==> src/rtl/spi_boot_loader.sv <==
// spi_boot_loader
//   Boot-time copier from SPI flash into a memory write port. On start it
//   lowers chip select and sends the READ command (0x03) with a 24-bit flash
//   address. It then reads NWORDS 16-bit words MSB-first. After each word it
//   issues a single-cycle memory write and moves on to the next word.
//
// Ports
//   clk, rst_n          system clock (posedge), asynchronous active-low reset
//   start               begin a transfer (only looked at while idle)
//   busy / done         transfer in progress / one-cycle completion pulse
//   spi_sck, spi_cs_n   SPI mode-0 clock and active-low chip select
//   spi_mosi, spi_miso  serial data to / from the flash
//   mem_cs, mem_we      one-cycle memory write strobe pair
//   mem_addr, mem_din   memory word address and write data (held between writes)
module spi_boot_loader #(
    parameter int          ADDR_W     = 4,
    parameter int          NWORDS     = 8,
    parameter int          MEM_BASE   = 0,
    parameter logic [23:0] FLASH_ADDR = 24'h000000,
    parameter int          CLK_DIV    = 2
) (
    input  logic              clk,
    input  logic              rst_n,
    input  logic              start,
    output logic              busy,
    output logic              done,
    output logic              spi_sck,
    output logic              spi_cs_n,
    output logic              spi_mosi,
    input  logic              spi_miso,
    output logic              mem_cs,
    output logic              mem_we,
    output logic [ADDR_W-1:0] mem_addr,
    output logic [15:0]       mem_din
);

    localparam int               DIV_W    = (CLK_DIV > 1) ? $clog2(CLK_DIV) : 1;
    localparam int               IDX_W    = (NWORDS > 1) ? $clog2(NWORDS) : 1;
    localparam logic [31:0]      CMD_WORD = {8'h03, FLASH_ADDR};
    localparam logic [DIV_W-1:0] DIV_LAST = DIV_W'(CLK_DIV - 1);
    localparam logic [IDX_W-1:0] IDX_LAST = IDX_W'(NWORDS - 1);

    typedef enum logic [2:0] {
        S_IDLE,
        S_CMD,
        S_READ,
        S_WRITE,
        S_FINISH
    } state_t;

    state_t             state_q, state_d;
    logic [DIV_W-1:0]   div_q, div_d;
    logic [4:0]         bit_q, bit_d;
    logic [IDX_W-1:0]   idx_q, idx_d;
    // Command bits still to be sent; bit 31 goes straight to MOSI at start.
    logic [30:0]        shout_q, shout_d;
    logic [15:0]        shin_q, shin_d;
    logic               sck_q, sck_d;
    logic               cs_n_q, cs_n_d;
    logic               mosi_q, mosi_d;
    logic               busy_q, busy_d;
    logic               done_q, done_d;
    logic               mem_cs_q, mem_cs_d;
    logic               mem_we_q, mem_we_d;
    logic [ADDR_W-1:0]  mem_addr_q, mem_addr_d;
    logic [15:0]        mem_din_q, mem_din_d;
    logic               sck_tick;

    // One half SCK period has elapsed.
    assign sck_tick = (div_q == DIV_LAST);

    always_ff @(posedge clk or negedge rst_n) begin
        if (!rst_n) begin
            state_q    <= S_IDLE;
            div_q      <= '0;
            bit_q      <= '0;
            idx_q      <= '0;
            shout_q    <= '0;
            shin_q     <= '0;
            sck_q      <= 1'b0;
            cs_n_q     <= 1'b1;
            mosi_q     <= 1'b0;
            busy_q     <= 1'b0;
            done_q     <= 1'b0;
            mem_cs_q   <= 1'b0;
            mem_we_q   <= 1'b0;
            mem_addr_q <= '0;
            mem_din_q  <= '0;
        end else begin
            state_q    <= state_d;
            div_q      <= div_d;
            bit_q      <= bit_d;
            idx_q      <= idx_d;
            shout_q    <= shout_d;
            shin_q     <= shin_d;
            sck_q      <= sck_d;
            cs_n_q     <= cs_n_d;
            mosi_q     <= mosi_d;
            busy_q     <= busy_d;
            done_q     <= done_d;
            mem_cs_q   <= mem_cs_d;
            mem_we_q   <= mem_we_d;
            mem_addr_q <= mem_addr_d;
            mem_din_q  <= mem_din_d;
        end
    end

    always_comb begin
        state_d    = state_q;
        div_d      = div_q;
        bit_d      = bit_q;
        idx_d      = idx_q;
        shout_d    = shout_q;
        shin_d     = shin_q;
        sck_d      = sck_q;
        cs_n_d     = cs_n_q;
        mosi_d     = mosi_q;
        busy_d     = busy_q;
        done_d     = 1'b0;
        mem_cs_d   = 1'b0;
        mem_we_d   = 1'b0;
        mem_addr_d = mem_addr_q;
        mem_din_d  = mem_din_q;

        unique case (state_q)
            S_IDLE: begin
                if (start) begin
                    state_d = S_CMD;
                    cs_n_d  = 1'b0;
                    busy_d  = 1'b1;
                    // First command bit must be valid as soon as cs_n falls.
                    mosi_d  = CMD_WORD[31];
                    shout_d = CMD_WORD[30:0];
                    sck_d   = 1'b0;
                    div_d   = '0;
                    bit_d   = '0;
                    idx_d   = '0;
                end
            end

            S_CMD, S_READ: begin
                if (!sck_tick) begin
                    div_d = div_q + DIV_W'(1);
                end else begin
                    div_d = '0;
                    sck_d = ~sck_q;
                    if (!sck_q) begin
                        // Rising edge: capture flash data (command phase ignores MISO).
                        if (state_q == S_READ) begin
                            shin_d = {shin_q[14:0], spi_miso};
                        end
                    end else begin
                        // Falling edge: one bit period complete.
                        bit_d = bit_q + 5'd1;
                        if (state_q == S_CMD) begin
                            mosi_d  = shout_q[30];
                            shout_d = {shout_q[29:0], 1'b0};
                            if (bit_q == 5'd31) begin
                                state_d = S_READ;
                                bit_d   = '0;
                                mosi_d  = 1'b0;
                            end
                        end else if (bit_q == 5'd15) begin
                            state_d = S_WRITE;
                            bit_d   = '0;
                        end
                    end
                end
            end

            S_WRITE: begin
                // SCK is already low here; cs_n stays low so the flash keeps streaming.
                mem_cs_d   = 1'b1;
                mem_we_d   = 1'b1;
                mem_addr_d = ADDR_W'(MEM_BASE + int'(idx_q));
                mem_din_d  = shin_q;
                div_d      = '0;
                if (idx_q == IDX_LAST) begin
                    state_d = S_FINISH;
                end else begin
                    idx_d   = idx_q + IDX_W'(1);
                    state_d = S_READ;
                end
            end

            S_FINISH: begin
                state_d = S_IDLE;
                cs_n_d  = 1'b1;
                busy_d  = 1'b0;
                done_d  = 1'b1;
            end

            default: state_d = S_IDLE;
        endcase
    end

    assign busy     = busy_q;
    assign done     = done_q;
    assign spi_sck  = sck_q;
    assign spi_cs_n = cs_n_q;
    assign spi_mosi = mosi_q;
    assign mem_cs   = mem_cs_q;
    assign mem_we   = mem_we_q;
    assign mem_addr = mem_addr_q;
    assign mem_din  = mem_din_q;

endmodule

==> config.mk <==
export PLATFORM = asap7
export DESIGN_NAME = spi_boot_loader
export DESIGN_NICKNAME = d
export VERILOG_FILES = /design/src/rtl/spi_boot_loader.sv
export SDC_FILE = /design/constraint.sdc
export NUM_CORES = 1
export LEC_CHECK = 0
export ABC_AREA = 1
export BUFFER_PORTS_ARGS = -buffer_cell BUFx2_ASAP7_75t_R
export CAP_MARGIN = 0
export CORE_MARGIN = 1
export CORE_UTILIZATION = 35
export CORNER = BC
export CTS_CLUSTER_SIZE = 28
export DETAILED_ROUTE_END_ITERATION = 16
export HOLD_SLACK_MARGIN = 10.0
export SLEW_MARGIN = 30
export SYNTH_ARGS = -nofsm -noshare
export SYNTH_HDL_FRONTEND = slang
export SYNTH_SLANG_ARGS = --single-unit
==> constraint.sdc <==
# times in ps, capacitances in fF
create_clock -name clk -period 280 [get_ports clk]
set_clock_uncertainty 15 [all_clocks]
set_input_delay 42 -clock clk [delete_from_list [all_inputs] [get_ports clk]]
set_output_delay 42 -clock clk [all_outputs]
set_load 1 [all_outputs]
==> asap7_excerpts/config.mk <==
# Some lines of asap7/config.mk
# A value set with ?= is a default, which the design's own settings replace.
export DONT_USE_CELLS          = *x1p*_ASAP7* *xp*_ASAP7*
export DONT_USE_CELLS          += SDF* ICG*
export PLACE_DENSITY ?= 0.60
export MIN_ROUTING_LAYER       ?= M2
export MIN_CLK_ROUTING_LAYER   ?= M4
export MAX_ROUTING_LAYER       ?= M7
==> asap7_excerpts/tech.lef <==
# Some lines of asap7/lef/asap7_tech_1x_201209.lef
LAYER M1
  TYPE ROUTING ;
  DIRECTION VERTICAL ;
  PITCH 0.036 ;
  WIDTH 0.018 ;
END M1
LAYER M2
  TYPE ROUTING ;
  DIRECTION HORIZONTAL ;
  WIDTH 0.018 ;
  PITCH 0.045 0.036 ;
END M2
LAYER M3
  TYPE ROUTING ;
  DIRECTION VERTICAL ;
  PITCH 0.036 ;
  WIDTH 0.018 ;
END M3
LAYER M4
  TYPE ROUTING ;
  DIRECTION HORIZONTAL ;
  PITCH 0.048 ;
  WIDTH 0.024 ;
END M4
LAYER M5
  TYPE ROUTING ;
  DIRECTION VERTICAL ;
  PITCH 0.048 ;
  WIDTH 0.024 ;
END M5
LAYER M6
  TYPE ROUTING ;
  DIRECTION HORIZONTAL ;
  PITCH 0.064 ;
  WIDTH 0.032 ;
END M6
LAYER M7
  TYPE ROUTING ;
  DIRECTION VERTICAL ;
  PITCH 0.064 ;
  WIDTH 0.032 ;
  TYPE ROUTING ;
  DIRECTION VERTICAL ;
END M7
# Some lines of asap7/lef/asap7sc7p5t_28_R_1x_220121a.lef
SITE asap7sc7p5t
  CLASS CORE ;
  SIZE 0.054 BY 0.270 ;
END asap7sc7p5t
==> asap7_excerpts/setRC.tcl <==
# Some lines of asap7/setRC.tcl
# Resistance in kohm and capacitance in fF, per um of wire. Final timing uses extracted values instead.
set_layer_rc -layer M2 -resistance 4.62311E-02 -capacitance 1.84542E-01
set_layer_rc -layer M3 -resistance 3.63251E-02 -capacitance 1.53955E-01
set_layer_rc -layer M4 -resistance 2.03083E-02 -capacitance 1.89434E-01
set_layer_rc -layer M5 -resistance 1.93005E-02 -capacitance 1.71593E-01
set_layer_rc -layer M6 -resistance 1.18619E-02 -capacitance 1.76146E-01
set_layer_rc -layer M7 -resistance 1.25311E-02 -capacitance 1.47030E-01
set_wire_rc -signal -resistance 3.23151E-02 -capacitance 1.73323E-01
set_wire_rc -clock -resistance 5.13971E-02 -capacitance 1.44549E-01
==> asap7_excerpts/cells.lib <==
/* Excerpt of the cell library that the flow read, with its values unchanged. Cells: for some kinds
   of gate, the type with the most total area after synthesis (run 1). Some cells of the worst setup
   path after layout (run 1) are included. Delay tables are given for some arcs of that path. The
   other tables are samples, cut to their first index points. Units and nominal conditions, the same
   in each file, are given once. Everything else is left out. */
/* asap7/lib/NLDM/asap7sc7p5t_AO_RVT_FF_nldm_211120.lib.gz */
library (asap7sc7p5t_AO_RVT_FF_nldm_211120) {
  delay_model : table_lookup;
  capacitive_load_unit (1,ff);
  leakage_power_unit : "1pW";
  time_unit : "1ps";
  voltage_unit : "1V";
  nom_temperature : 0;
  nom_voltage : 0.77;
  operating_conditions (PVT_0P77V_0C) {
    process : 1;
    temperature : 0;
    voltage : 0.77;
  }
  power_lut_template (power_template_7x7_x1) {
    variable_1 : input_transition_time;
    variable_2 : total_output_net_capacitance;
  }
  cell (AO21x1_ASAP7_75t_R) {
    area : 0.08748;
    leakage_power () {
      value : 82.0151;
    }
    pin (Y) {
      direction : output;
      function : "(A1 * A2) + (B)";
      max_capacitance : 46.08;
      internal_power () {
        related_pin : "B";
        when : "(!A1 * !A2)";
        rise_power (power_template_7x7_x1) {
          index_1 ("5, 10, 20");
          index_2 ("0.72, 1.44, 2.88");
          values ( \
            "0.124563, 0.130423, 0.135505", \
            "0.118582, 0.123404, 0.128664", \
            "0.11508, 0.119451, 0.125006" \
          );
        }
      }
    }
    pin (A1) {
      direction : input;
      capacitance : 0.620008;
      rise_capacitance : 0.620008;
      fall_capacitance : 0.611597;
    }
    pin (A2) {
      direction : input;
      capacitance : 0.634173;
      rise_capacitance : 0.634173;
      fall_capacitance : 0.634001;
    }
    pin (B) {
      direction : input;
      capacitance : 0.634463;
      rise_capacitance : 0.626818;
      fall_capacitance : 0.634463;
    }
  }
}
/* asap7/lib/NLDM/asap7sc7p5t_INVBUF_RVT_FF_nldm_220122.lib.gz */
library (asap7sc7p5t_INVBUF_RVT_FF_nldm_211120) {
  lu_table_template (delay_template_7x7_x1) {
    variable_1 : input_net_transition;
    variable_2 : total_output_net_capacitance;
  }
  cell (INVx5_ASAP7_75t_R) {
    area : 0.10206;
    pin (Y) {
      direction : output;
      function : "!A";
      max_capacitance : 184.32;
      timing () {
        related_pin : "A";
        timing_sense : negative_unate;
        timing_type : combinational;
        cell_rise (delay_template_7x7_x1) {
          index_1 ("5, 10, 20, 40, 80, 160, 320");
          index_2 ("2.88, 5.76, 11.52, 23.04, 46.08, 92.16, 184.32");
          values ( \
            "4.66341, 6.25112, 9.39835, 15.57, 27.9205, 52.5381, 101.83", \
            "5.95016, 7.91316, 11.0604, 17.2807, 29.599, 54.2044, 103.497", \
            "7.76345, 10.3755, 14.3689, 20.7439, 32.9083, 57.5818, 106.967", \
            "10.2751, 13.7184, 19.1328, 27.262, 40.0194, 64.739, 113.874", \
            "13.8298, 18.3732, 25.7223, 36.6503, 53.0296, 78.6271, 127.775", \
            "19.0546, 25.2255, 34.7286, 49.5907, 71.4266, 104.524, 155.611", \
            "26.9671, 35.004, 47.7473, 67.4815, 96.847, 141.231, 207.627" \
          );
        }
      }
    }
    pin (A) {
      direction : input;
      capacitance : 3.22842;
      rise_capacitance : 3.22842;
      fall_capacitance : 3.22213;
    }
  }
}
/* asap7/lib/NLDM/asap7sc7p5t_SIMPLE_RVT_FF_nldm_211120.lib.gz */
library (asap7sc7p5t_SIMPLE_RVT_FF_nldm_250407) {
  lu_table_template (delay_template_7x7) {
    variable_1 : input_net_transition;
    variable_2 : total_output_net_capacitance;
  }
  cell (NAND2x2_ASAP7_75t_R) {
    area : 0.1458;
    pin (Y) {
      direction : output;
      function : "(!A) + (!B)";
      max_capacitance : 92.16;
      timing () {
        related_pin : "B";
        timing_sense : negative_unate;
        timing_type : combinational;
        cell_rise (delay_template_7x7) {
          index_1 ("5, 10, 20, 40, 80, 160, 320");
          index_2 ("1.44, 2.88, 5.76, 11.52, 23.04, 46.08, 92.16");
          values ( \
            "6.34255, 8.44249, 12.4331, 20.1678, 35.4578, 65.9191, 126.773", \
            "7.92297, 10.0419, 14.0515, 21.8378, 37.182, 67.673, 128.519", \
            "10.1703, 12.9648, 17.418, 25.23, 40.6147, 71.1516, 132.055", \
            "13.4707, 17.103, 22.9483, 32.1045, 47.5638, 78.1597, 139.102", \
            "18.4065, 23.1983, 30.8732, 42.9056, 61.3501, 92.3147, 153.208", \
            "26.0384, 32.2279, 42.4121, 58.3301, 82.613, 119.963, 181.664", \
            "38.362, 46.5426, 59.8287, 80.7345, 113.105, 162.384, 237.035" \
          );
        }
      }
    }
    pin (A) {
      direction : input;
      capacitance : 2.09909;
      rise_capacitance : 2.09909;
      fall_capacitance : 2.03619;
    }
    pin (B) {
      direction : input;
      capacitance : 2.22176;
      rise_capacitance : 2.21795;
      fall_capacitance : 2.22176;
    }
  }
  cell (NOR2x1_ASAP7_75t_R) {
    area : 0.08748;
    cell_leakage_power : 45.8729;
    leakage_power () {
      value : 45.8729;
    }
    pin (Y) {
      direction : output;
      function : "(!A * !B)";
      max_capacitance : 46.08;
    }
    pin (A) {
      direction : input;
      capacitance : 1.08944;
      rise_capacitance : 1.05275;
      fall_capacitance : 1.08944;
    }
    pin (B) {
      direction : input;
      capacitance : 1.10419;
      rise_capacitance : 1.10419;
      fall_capacitance : 1.10223;
    }
  }
}
/* asap7/lib/NLDM/asap7sc7p5t_SEQ_RVT_FF_nldm_220123.lib */
library (asap7sc7p5t_SEQ_RVT_FF_nldm_220123) {
  power_lut_template (passive_power_template_7x1) {
    variable_1 : input_transition_time;
  }
  cell (DFFASRHQNx1_ASAP7_75t_R) {
    area : 0.37908;
    leakage_power () {
      value : 190.671;
    }
    pin (QN) {
      direction : output;
      function : "IQN";
      max_capacitance : 46.08;
    }
    pin (CLK) {
      direction : input;
      capacitance : 0.503152;
      rise_capacitance : 0.503152;
      fall_capacitance : 0.502958;
      internal_power () {
        when : "(!D * !RESETN * !SETN * !QN)";
        rise_power (passive_power_template_7x1) {
          index_1 ("5, 10");
          values ( \
            "0.3345, 0.32966" \
          );
        }
      }
    }
    pin (D) {
      direction : input;
      capacitance : 0.623429;
      rise_capacitance : 0.623429;
      fall_capacitance : 0.620511;
    }
    pin (RESETN) {
      direction : input;
      capacitance : 0.802909;
      rise_capacitance : 0.802909;
      fall_capacitance : 0.800303;
    }
    pin (SETN) {
      direction : input;
      capacitance : 1.16446;
      rise_capacitance : 1.16211;
      fall_capacitance : 1.16446;
    }
    ff (IQN,IQNN) {
      clear : "!SETN";
      clocked_on : "CLK";
      next_state : "!D";
      preset : "!RESETN";
    }
  }
}
After elaboration in Yosys (flattened, before gate mapping)
Index checks and enable logic that the tools add are counted.
- input port bits: 4
- register bits: 84
- equality and inequality tests: 14
- muxes and demuxes: 38
- bitwise operators: 1
- add/subtract/negate cells: 3
- reductions and logical operators: 14
- operators by type and width (kind ; number):
    31-bit two-way mux ; 4
    31-bit case mux with 2 select lines ; 1
    5-bit two-way mux ; 6
    3-bit two-way mux ; 9
    1-bit two-way mux ; 10
    2-bit != test, second input constant ; 5
    5-bit case mux with 2 select lines ; 1
    5-bit AND reduction ; 2
    3-bit case mux with 3 select lines ; 1
    1-bit case mux with 2 select lines ; 4
    4-bit AND reduction ; 2
    3-bit by 2-bit == test with 1-bit output, second input constant ; 2
    3-bit == test, second input constant ; 2
    3-bit != test, second input constant ; 2
    3-bit case mux with 2 select lines ; 1
    3-bit AND reduction ; 2
    2-bit nonzero test ; 3
    5-bit by 1-bit adder with 5-bit output, second input constant ; 1
    5-bit by 4-bit == test with 1-bit output, second input constant ; 1
    5-bit == test, second input constant ; 1
    2-bit AND reduction ; 2
    3-bit by 1-bit adder with 3-bit output, second input constant ; 1
    3-bit by 1-bit == test with 1-bit output, second input constant ; 1
    3-bit zero test ; 1
    other kinds (5) ; 5

Logic depth before layout (Yosys ltp)
Gate-level depths: netlist (run 1).
- depth in word-level cells: 6
- mapped depth: 9
- depth with buffers taken out: 8

Least setup slack after synthesis (run 1)
No wires, ideal clock.
- path kind: register to register
- start: register state_q[1]
- end: register shout_q[28]
- library setup time: 15.0 ps
- setup slack: 77.0 ps
- cell stages (with the launch flop): 10
- clock period less this slack: 203.0 ps
- arrival: 172.9 ps
- cell sequence: DFFASRHQNx1 BUFx6f INVx5 NAND3x2 NAND2x2 OAI21x1 NAND2x2 BUFx12f NAND2x2 OAI21x1
- longest elaborated chain between the ends: 4
- elaborated cells between the ends (all ways): 11
- ends and longest elaborated chain (what ; RTL line ; RTL):
    from (decl) ; 51 ; state_t state_q, state_d;
    from (signal assigned) ; 90 ; state_q <= state_d;
    3-bit by 2-bit == test with 1-bit output / 3-bit by 1-bit == test with 1-bit output (equally long branches) ; 125, 155 ;
    2-bit OR reduction ; 125 ; unique case (state_q)
    2-bit != test (no line) / 2-bit nonzero test (equally long branches) ; - ;
    5-bit AND reduction (no line) ; - ;
    to (signal assigned) ; 94 ; shout_q <= shout_d;
    to (decl) ; 56 ; logic [30:0] shout_q, shout_d;
Several ways; a longest one is shown, not always the timed one.
A chain may end at the register's enable or synchronous reset.

Final worst setup path (run 1)
- start: register state_q[1]
- end: register shout_q[27]
Same word-level chain as after synthesis.

Use of the excerpt's cells after synthesis (run 1)
- cells by type (library cell ; number ; total area (µm²)):
    DFFASRHQNx1 ; 60 ; 22.745
    AO21x1 ; 39 ; 3.412
    NOR2x1 ; 39 ; 3.412
    NAND2x2 ; 6 ; 0.875
    INVx5 ; 1 ; 0.102
    other types (24) ; 154 ; 13.297
    all cells ; 299 ; 43.842

Cell delays on the worst setup path of the routed design (run 1)
With extracted wires. A load is pins plus wire; the timer also models wire resistance, so a delay can differ from the table's value at that load.
- path kind: register to register
- launch clock arrival: 45.6 ps
- arc by arc (library cell ; timing arc ; edge in and out ; wire delay to the input (ps) ; input slew (ps) ; fanout ; load capacitance (fF) ; cell delay (ps) ; arrival at the output (ps)):
    DFFASRHQNx1 ; CLK -> QN ; rise -> fall ; 0.0 ; 15.6 ; 8 ; 12.10 ; 76.0 ; 121.6
    INVx5 ; A -> Y ; fall -> rise ; 0.8 ; 72.7 ; 3 ; 5.16 ; 16.4 ; 138.8
    NAND3x2 ; A -> Y ; rise -> fall ; 0.5 ; 21.2 ; 2 ; 3.68 ; 11.4 ; 150.7
    NAND2x2 ; A -> Y ; fall -> rise ; 0.5 ; 24.0 ; 2 ; 2.17 ; 14.3 ; 165.6
    OAI21x1 ; B -> Y ; rise -> fall ; 0.1 ; 15.2 ; 7 ; 9.37 ; 26.4 ; 192.1
    NAND2x2 ; B -> Y ; fall -> rise ; 0.6 ; 50.3 ; 14 ; 20.88 ; 45.5 ; 238.2
    NAND2x1 ; B -> Y ; rise -> fall ; 5.1 ; 77.9 ; 1 ; 1.47 ; 14.7 ; 257.9
    OAI21x1 ; B -> Y ; fall -> rise ; 0.1 ; 21.6 ; 1 ; 0.82 ; 7.9 ; 266.0
- arrival: 266.0 ps
- required time: 296.1 ps
- setup slack: 30.1 ps

==> impl_metrics.py, run 1 <==
metrics = {
    "sta": {
        "min_period_over_period_pct": 89.3,
        "period_minus_slack_ps": 250,
        "slew_headroom_pct": 64.5,
        "tightest_slew_ps": 114,
        "slew_violations": 0,
        "tns_ps": 0,
        "rsz0062_at_grt": "no",
        "setup_slack_ps": 30.1,
        "final_hold_viol_count": 0,
        "fmax_ghz": 4.00,
        "whs_ps": 10.3,
        "setup_viol": 0,
    },
    "clocking": {
        "clk_latency_ps": 46,
        "cts.htree.levels": 3,
        "cts_tree": "done",
        "clockBufferDepth": 2,
        "clock-sinks": 60,
        "cts_resized": 0,
        "clk_pin_slew_worst_paths_ps": 16,
        "postCtsSetupRepairBufs": 0,
        "root_buffer": "BUFx4",
        "numCtsBuffers": 9,
    },
    "detailed_routing": {
        "wl_per_cell_um": 1.41,
        "firstDrtPassIters": 2,
        "drtAntennaViolNets": 0,
        "viasPerCell": 5.44,
        "wl_m2_um": 294,
        "wl_um": 674,
        "drt_first_iter_violations": 40,
        "route.detailed.drc": 0,
        "route.m4.wl_um": 40,
        "route.m3.wl_um": 322,
        "num_vias": 2605,
    },
    "global_routing": {
        "first_global_vias": 2612,
        "grt_pass1_wl_um": 1170,
        "use_m3_pct": 9.87,
        "use_m4_pct": 2.26,
        "busiest_layer": "M2",
        "grt_max_degree": 34,
        "grt.total_usage_pct": 5.14,
        "m2_usage_pct": 11.7,
        "grt_overflow": 0,
    },
    "setup_path": {
        "crit_path_start_kind": "flip-flop",
        "end_kind": "flip-flop",
        "critPathMaxStageDelay_ps": 76,
        "worstSetupStartpoint": "state_q[1]$_DFFE_PN0P_",
        "worstPathCellList": "INVx5 -> NAND3x2 -> NAND2x2 -> OAI21x1 -> NAND2x2 -> NAND2x1 -> OAI21x1",
        "crit_required_ps": 296,
        "cp_max_fo": 14,
        "arrival_ps": 266,
        "crit_slowest_cell": "DFFASRHQNx1",
        "reg2reg_from": "state_q[1]$_DFFE_PN0P_",
        "criticalPathCategory": "flip-flop to flip-flop",
    },
    "synth": {
        "synthCells": 299,
        "async_flop_share_pct": 100,
        "ys_ff_latch": 60,
        "synthTopCellsByArea": "DFFASRHQNx1, AO21x1, NOR2x1, NAND2x1, INVx1",
        "synth_seq_area_share_pct": 51.9,
        "ys_warn_count": 1,
        "synth_area_sq_um": 43.8,
        "synth_top_area_share_pct": 51.9,
        "yosysMostFrequentCell": "DFFASRHQNx1",
        "yosys.area.top_type": "DFFASRHQNx1",
        "syn_avg_cell_area_sq_um": 0.147,
        "synth-main-ff-cell": "DFFASRHQNx1",
        "ys_types": 29,
        "synth_common_cells": "DFFASRHQNx1, INVx1, AO21x1, NOR2x1, NAND2x1",
    },
    "placed_design": {
        "io_buffers": 29,
        "dp_hpwl_um": 471,
        "pre_cts_ws_ps": 34.9,
        "gp_congestion": 0.536,
        "dp_cells": 459,
    },
    "floorplan": {
        "rows": 41,
        "die_h_um": 13.2,
        "fp.coreArea_sq_um": 123,
        "pin_count": 31,
        "initial_core_util_pct": 35.6,
        "die_x_um": 13.2,
        "die_area_sq_um": 174,
    },
    "pwr": {
        "leakage_nw": 22.4,
        "power_density_mw_per_mm2": 29900,
        "ir_drop_mv": 11.0,
    },
    "final_layout": {
        "drive_above_1_share_pct": 19.9,
        "area_growth_pct": 18.1,
        "postLayoutCoreUtil_pct": 42.1,
        "stdcell_count": 479,
        "n_antenna_cell": 0,
        "layout.nets": 397,
    },
    "run": {
        "max_cap_viol_count": 0,
    },
    "hold_path": {
        "hp-class": "input pin to asynchronous set/reset pin",
    },
    "outcome": {
        "status": "completed",
    },
}
-- logic make-up (layout without fill, tap and decap cells) --
| group | after synthesis | in the layout | share of synthesized area [%] |
|---|---|---|---|
| AND/OR/NAND/NOR | 98 | 98 | 22.1 |
| AO/OA/AOI/OAI | 71 | 71 | 16.3 |
| buffers and inverters | 66 | 105 | 8.78 |
| flip-flops | 60 | 60 | 51.9 |
| other | 2 | 61 | 0.200 |
| XOR/XNOR | 2 | 2 | 0.732 |
-- layout make-up --
cell class	instances	area [sq um]
fillers	650	71.4
flip-flops and latches	60	22.7
multi-input cells	171	17.2
repair buffers	38	3.00
tie cells	61	2.67
inverters	52	2.41
well taps	82	2.39
clock buffers	9	0.919
clock inverters	6	0.496
-- registers in the layout (all words and copies together) (netlist names), 3 cells and up --
signal / cells
idx_q: 3
shin_q: 16
bit_q: 5
shout_q: 7
mem_din: 16
state_q: 3
mem_addr: 3
-- layout by cell type (no fill, tap or decap) --
cell type / Yosys / final
AND2x2: 5 / 5
AND3x1: 2 / 2
AO21x1: 39 / 39
AO32x1: 1 / 1
AOI21x1: 1 / 1
AOI22x1: 2 / 2
BUFx2: 9 / 34
BUFx3: 1 / 1
BUFx4: 0 / 9
BUFx6f: 3 / 3
DFFASRHQNx1: 60 / 60
INVx1: 50 / 50
INVx3: 0 / 3
INVx4: 0 / 2
INVx5: 1 / 2
INVx6: 1 / 1
NAND2x1: 38 / 38
NAND2x2: 6 / 6
NAND3x1: 4 / 4
NAND3x2: 2 / 2
NOR2x1: 39 / 39
NOR3x1: 1 / 1
OA211x2: 1 / 1
OA21x2: 8 / 8
OAI21x1: 17 / 17
OAI22x1: 2 / 2
OR3x1: 1 / 1
TIEHIx1: 1 / 60
TIELOx1: 1 / 1
XNOR2x2: 1 / 1
XOR2x2: 1 / 1
-- metrics by stage --
stage | total power [mW] | area (sq um)
global placement | 1.33 | 50.0
detailed placement | 1.34 | 50.0
floorplan | 1.24 | 46.4
global route | 1.62 | 51.8
finish | 1.55 | 51.8
CTS | 1.56 | 51.8
-- routing by layer --
metal / up-vias / part of all wire, %
M1: 1044 / -
M5: 2 / 2.4
M3: 78 / 48
M2: 1457 / 44
M4: 24 / 5.9
M6: 0 / 0
M7: - / 0
-- worst max-delay path, delay by kind of cell, from the launching register on --
family,cells,cell delay (ps)
simple gates,4,86
compound gates,2,34
buf+inv,1,16
flops,1,76
-- path summary, 6_finish.rpt --
kind | end | slack (ps) | depth (start not counted)
setup / recovery | shout_q[27]$_DFFE_PN0P_ | 30 | 7
hold / removal | shout_q[26]$_DFFE_PN0P_ | 10 | 2
setup reg to reg | shout_q[27]$_DFFE_PN0P_ | 30 | 7
hold reg to reg | idx_q[2]$_DFFE_PN0P_ | 28 | 1
max in group asynchronous | mem_din[3]$_DFFE_PN0P_ | 178 | 3
min in group clk | shout_q[24]$_DFFE_PN0P_ | 14 | 4
-- where the power goes --
part / switching (mW) / internal (mW) / total (mW)
clock network: 0.131 / 0.0892 / 0.220
registers: 0.107 / 0.477 / 0.584
logic: 0.437 / 0.306 / 0.744
total: 0.675 / 0.873 / 1.55
-- repair_timing --
| action | in CTS | in global routing |
|---|---|---|
| hold buffers | 5 | 0 |
| hold endpoints to repair | 34 | 0 |
| setup endpoints to repair | 0 | 0 |
Power figures use the tool's default switching activity.
==> inputs of run 2 (changes only) <==
BUFFER_PORTS_ARGS = default   (was -buffer_cell BUFx2_ASAP7_75t_R)
DONT_BUFFER_PORTS = 1   (was default)
==> impl_metrics.py, run 2 (synthesized netlist as in run 1, its figures left out) <==
metrics = {
    "final_layout": {
        "n_antenna_cell": 0,
        "final_cell_mix": "DFFASRHQNx1, TIEHIx1, INVx1, NOR2x1, AO21x1",
        "drive_above_1_share_pct": 15.2,
        "area_growth_pct": 15.6,
        "final_area_sq_um": 50.7,
        "layout.nets": 374,
    },
    "sta": {
        "min_period_over_period_pct": 88.2,
        "tns_ps": 0,
        "setup_viol": 0,
        "period_minus_slack_ps": 247,
        "whs_ps": 14.1,
        "slew_violations": 0,
        "tightest_slew_ps": 90.8,
        "final_hold_viol_count": 0,
        "setup_slack_ps": 33.0,
        "slew_headroom_pct": 71.6,
        "fmax_ghz": 4.05,
        "rsz0062_at_grt": "no",
    },
    "floorplan": {
        "die_h_um": 13.2,
        "die_x_um": 13.2,
        "pin_count": 31,
        "rows": 41,
        "die_area_sq_um": 174,
        "initial_core_util_pct": 35.6,
        "fp.coreArea_sq_um": 123,
    },
    "global_routing": {
        "grt_max_degree": 61,
        "grt_overflow": 0,
        "grt_pass1_wl_um": 1150,
        "first_global_vias": 2465,
        "grt.total_usage_pct": 5.11,
    },
    "setup_path": {
        "end_kind": "flip-flop",
        "arrival_ps": 264,
        "r2r_cells": 7,
        "criticalPathCategory": "flip-flop to flip-flop",
        "cp_max_fo": 14,
        "crit_required_ps": 297,
        "crit_path_start_kind": "flip-flop",
    },
    "placed_design": {
        "io_buffers": 0,
        "dp_hpwl_um": 459,
        "dpl-instance-area_sq_um": 47.7,
        "pre_cts_ws_ps": 36.5,
        "gp_congestion": 0.523,
    },
    "pwr": {
        "power_density_mw_per_mm2": 29800,
        "switching_share_pct": 43.8,
        "p_sw_mw": 0.660,
        "comb_power_share_pct": 45.8,
        "leakage_nw": 21.8,
        "p_clk_share_pct": 15.5,
        "internal_power_mw": 0.849,
        "seqPwrFrac_pct": 38.7,
        "total_power_mw": 1.51,
        "ir_drop_mv": 10.7,
    },
    "clocking": {
        "clock-sinks": 60,
        "cts.htree.levels": 3,
        "cts_tree": "done",
        "root_buffer": "BUFx4",
        "clockBufferDepth": 2,
        "clk_latency_ps": 46,
        "numCtsBuffers": 9,
        "postCtsSetupRepairBufs": 0,
        "clk_pin_slew_worst_paths_ps": 16,
    },
    "hold_path": {
        "hp-class": "input pin to asynchronous set/reset pin",
    },
    "detailed_routing": {
        "drtAntennaViolNets": 0,
        "viasPerCell": 5.72,
        "route.detailed.drc": 0,
        "wl_um": 676,
        "firstDrtPassIters": 4,
        "drt_first_iter_violations": 59,
        "num_vias": 2614,
        "wl_per_cell_um": 1.48,
    },
    "outcome": {
        "status": "completed",
    },
    "run": {
        "max_cap_viol_count": 0,
    },
}
-- run 2: power by group through the flow --
stage / sequential (mW) / clock (mW) / combinational [mW]
floorplan: 0.563 / 0 / 0.676
global placement: 0.593 / 0 / 0.670
detailed placement: 0.593 / 0 / 0.676
CTS: 0.587 / 0.238 / 0.693
global route: 0.593 / 0.249 / 0.732
finish: 0.584 / 0.233 / 0.692
-- run 2: final timing paths --
kind                                             start                       to  slack (ps)
worst max register to register  state_q[1]$_DFFE_PN0P_  shout_q[25]$_DFFE_PN0P_          33
worst max-delay path            state_q[1]$_DFFE_PN0P_  shout_q[25]$_DFFE_PN0P_          33
worst min register to register    idx_q[2]$_DFFE_PN0P_     idx_q[2]$_DFFE_PN0P_          27
max in group asynchronous                        rst_n    shin_q[4]$_DFFE_PN0P_         195
worst min-delay path                             rst_n  shout_q[25]$_DFFE_PN0P_          14
min in group clk                                 start  shout_q[24]$_DFFE_PN0P_          15
-- run 2: metal layers --
| layer | up-vias | routed length (um) | GRT usage, % |
|---|---|---|---|
| M1 | 999 | - | - |
| M2 | 1480 | 271 | 11.1 |
| M3 | 109 | 321 | 9.58 |
| M4 | 26 | 61 | 2.62 |
| M5 | 0 | 22 | 2.11 |
| M6 | 0 | 0 | 0 |
| M7 | - | 0 | 0 |
-- run 2: what timing repair did --
item	CTS	global route
hold buffers	7	3
endpoints found under the hold margin	68	22
setup endpoints to repair	0	0
gates resized for setup	0	0
-- run 2: metrics by stage --
| stage | cells | util, % |
|---|---|---|
| finish | 457 | 41.2 |
| CTS | 452 | 40.5 |
| global route | 457 | 41.2 |
| floorplan | 358 | - |
| global placement | 429 | 38.8 |
| detailed placement | 429 | 38.8 |
-- run 2: worst max-delay path, stage by stage, from the launching register on --
cell	delay, ps
DFFASRHQNx1	76
INVx5	17
NAND3x2	11
NAND2x2	14
OAI21x1	26
NAND2x2	47
NAND2x1	14
OAI21x1	8
-- run 2: cell type report --
cell class              instances  area (sq um)
fillers                       635          72.5
flip-flops and latches         60          22.7
multi-input cells             171          17.2
tie cells                      61          2.67
inverters                      52          2.41
well taps                      82          2.39
repair buffers                 15          1.75
clock buffers                  10          1.09
clock inverters                 6         0.467
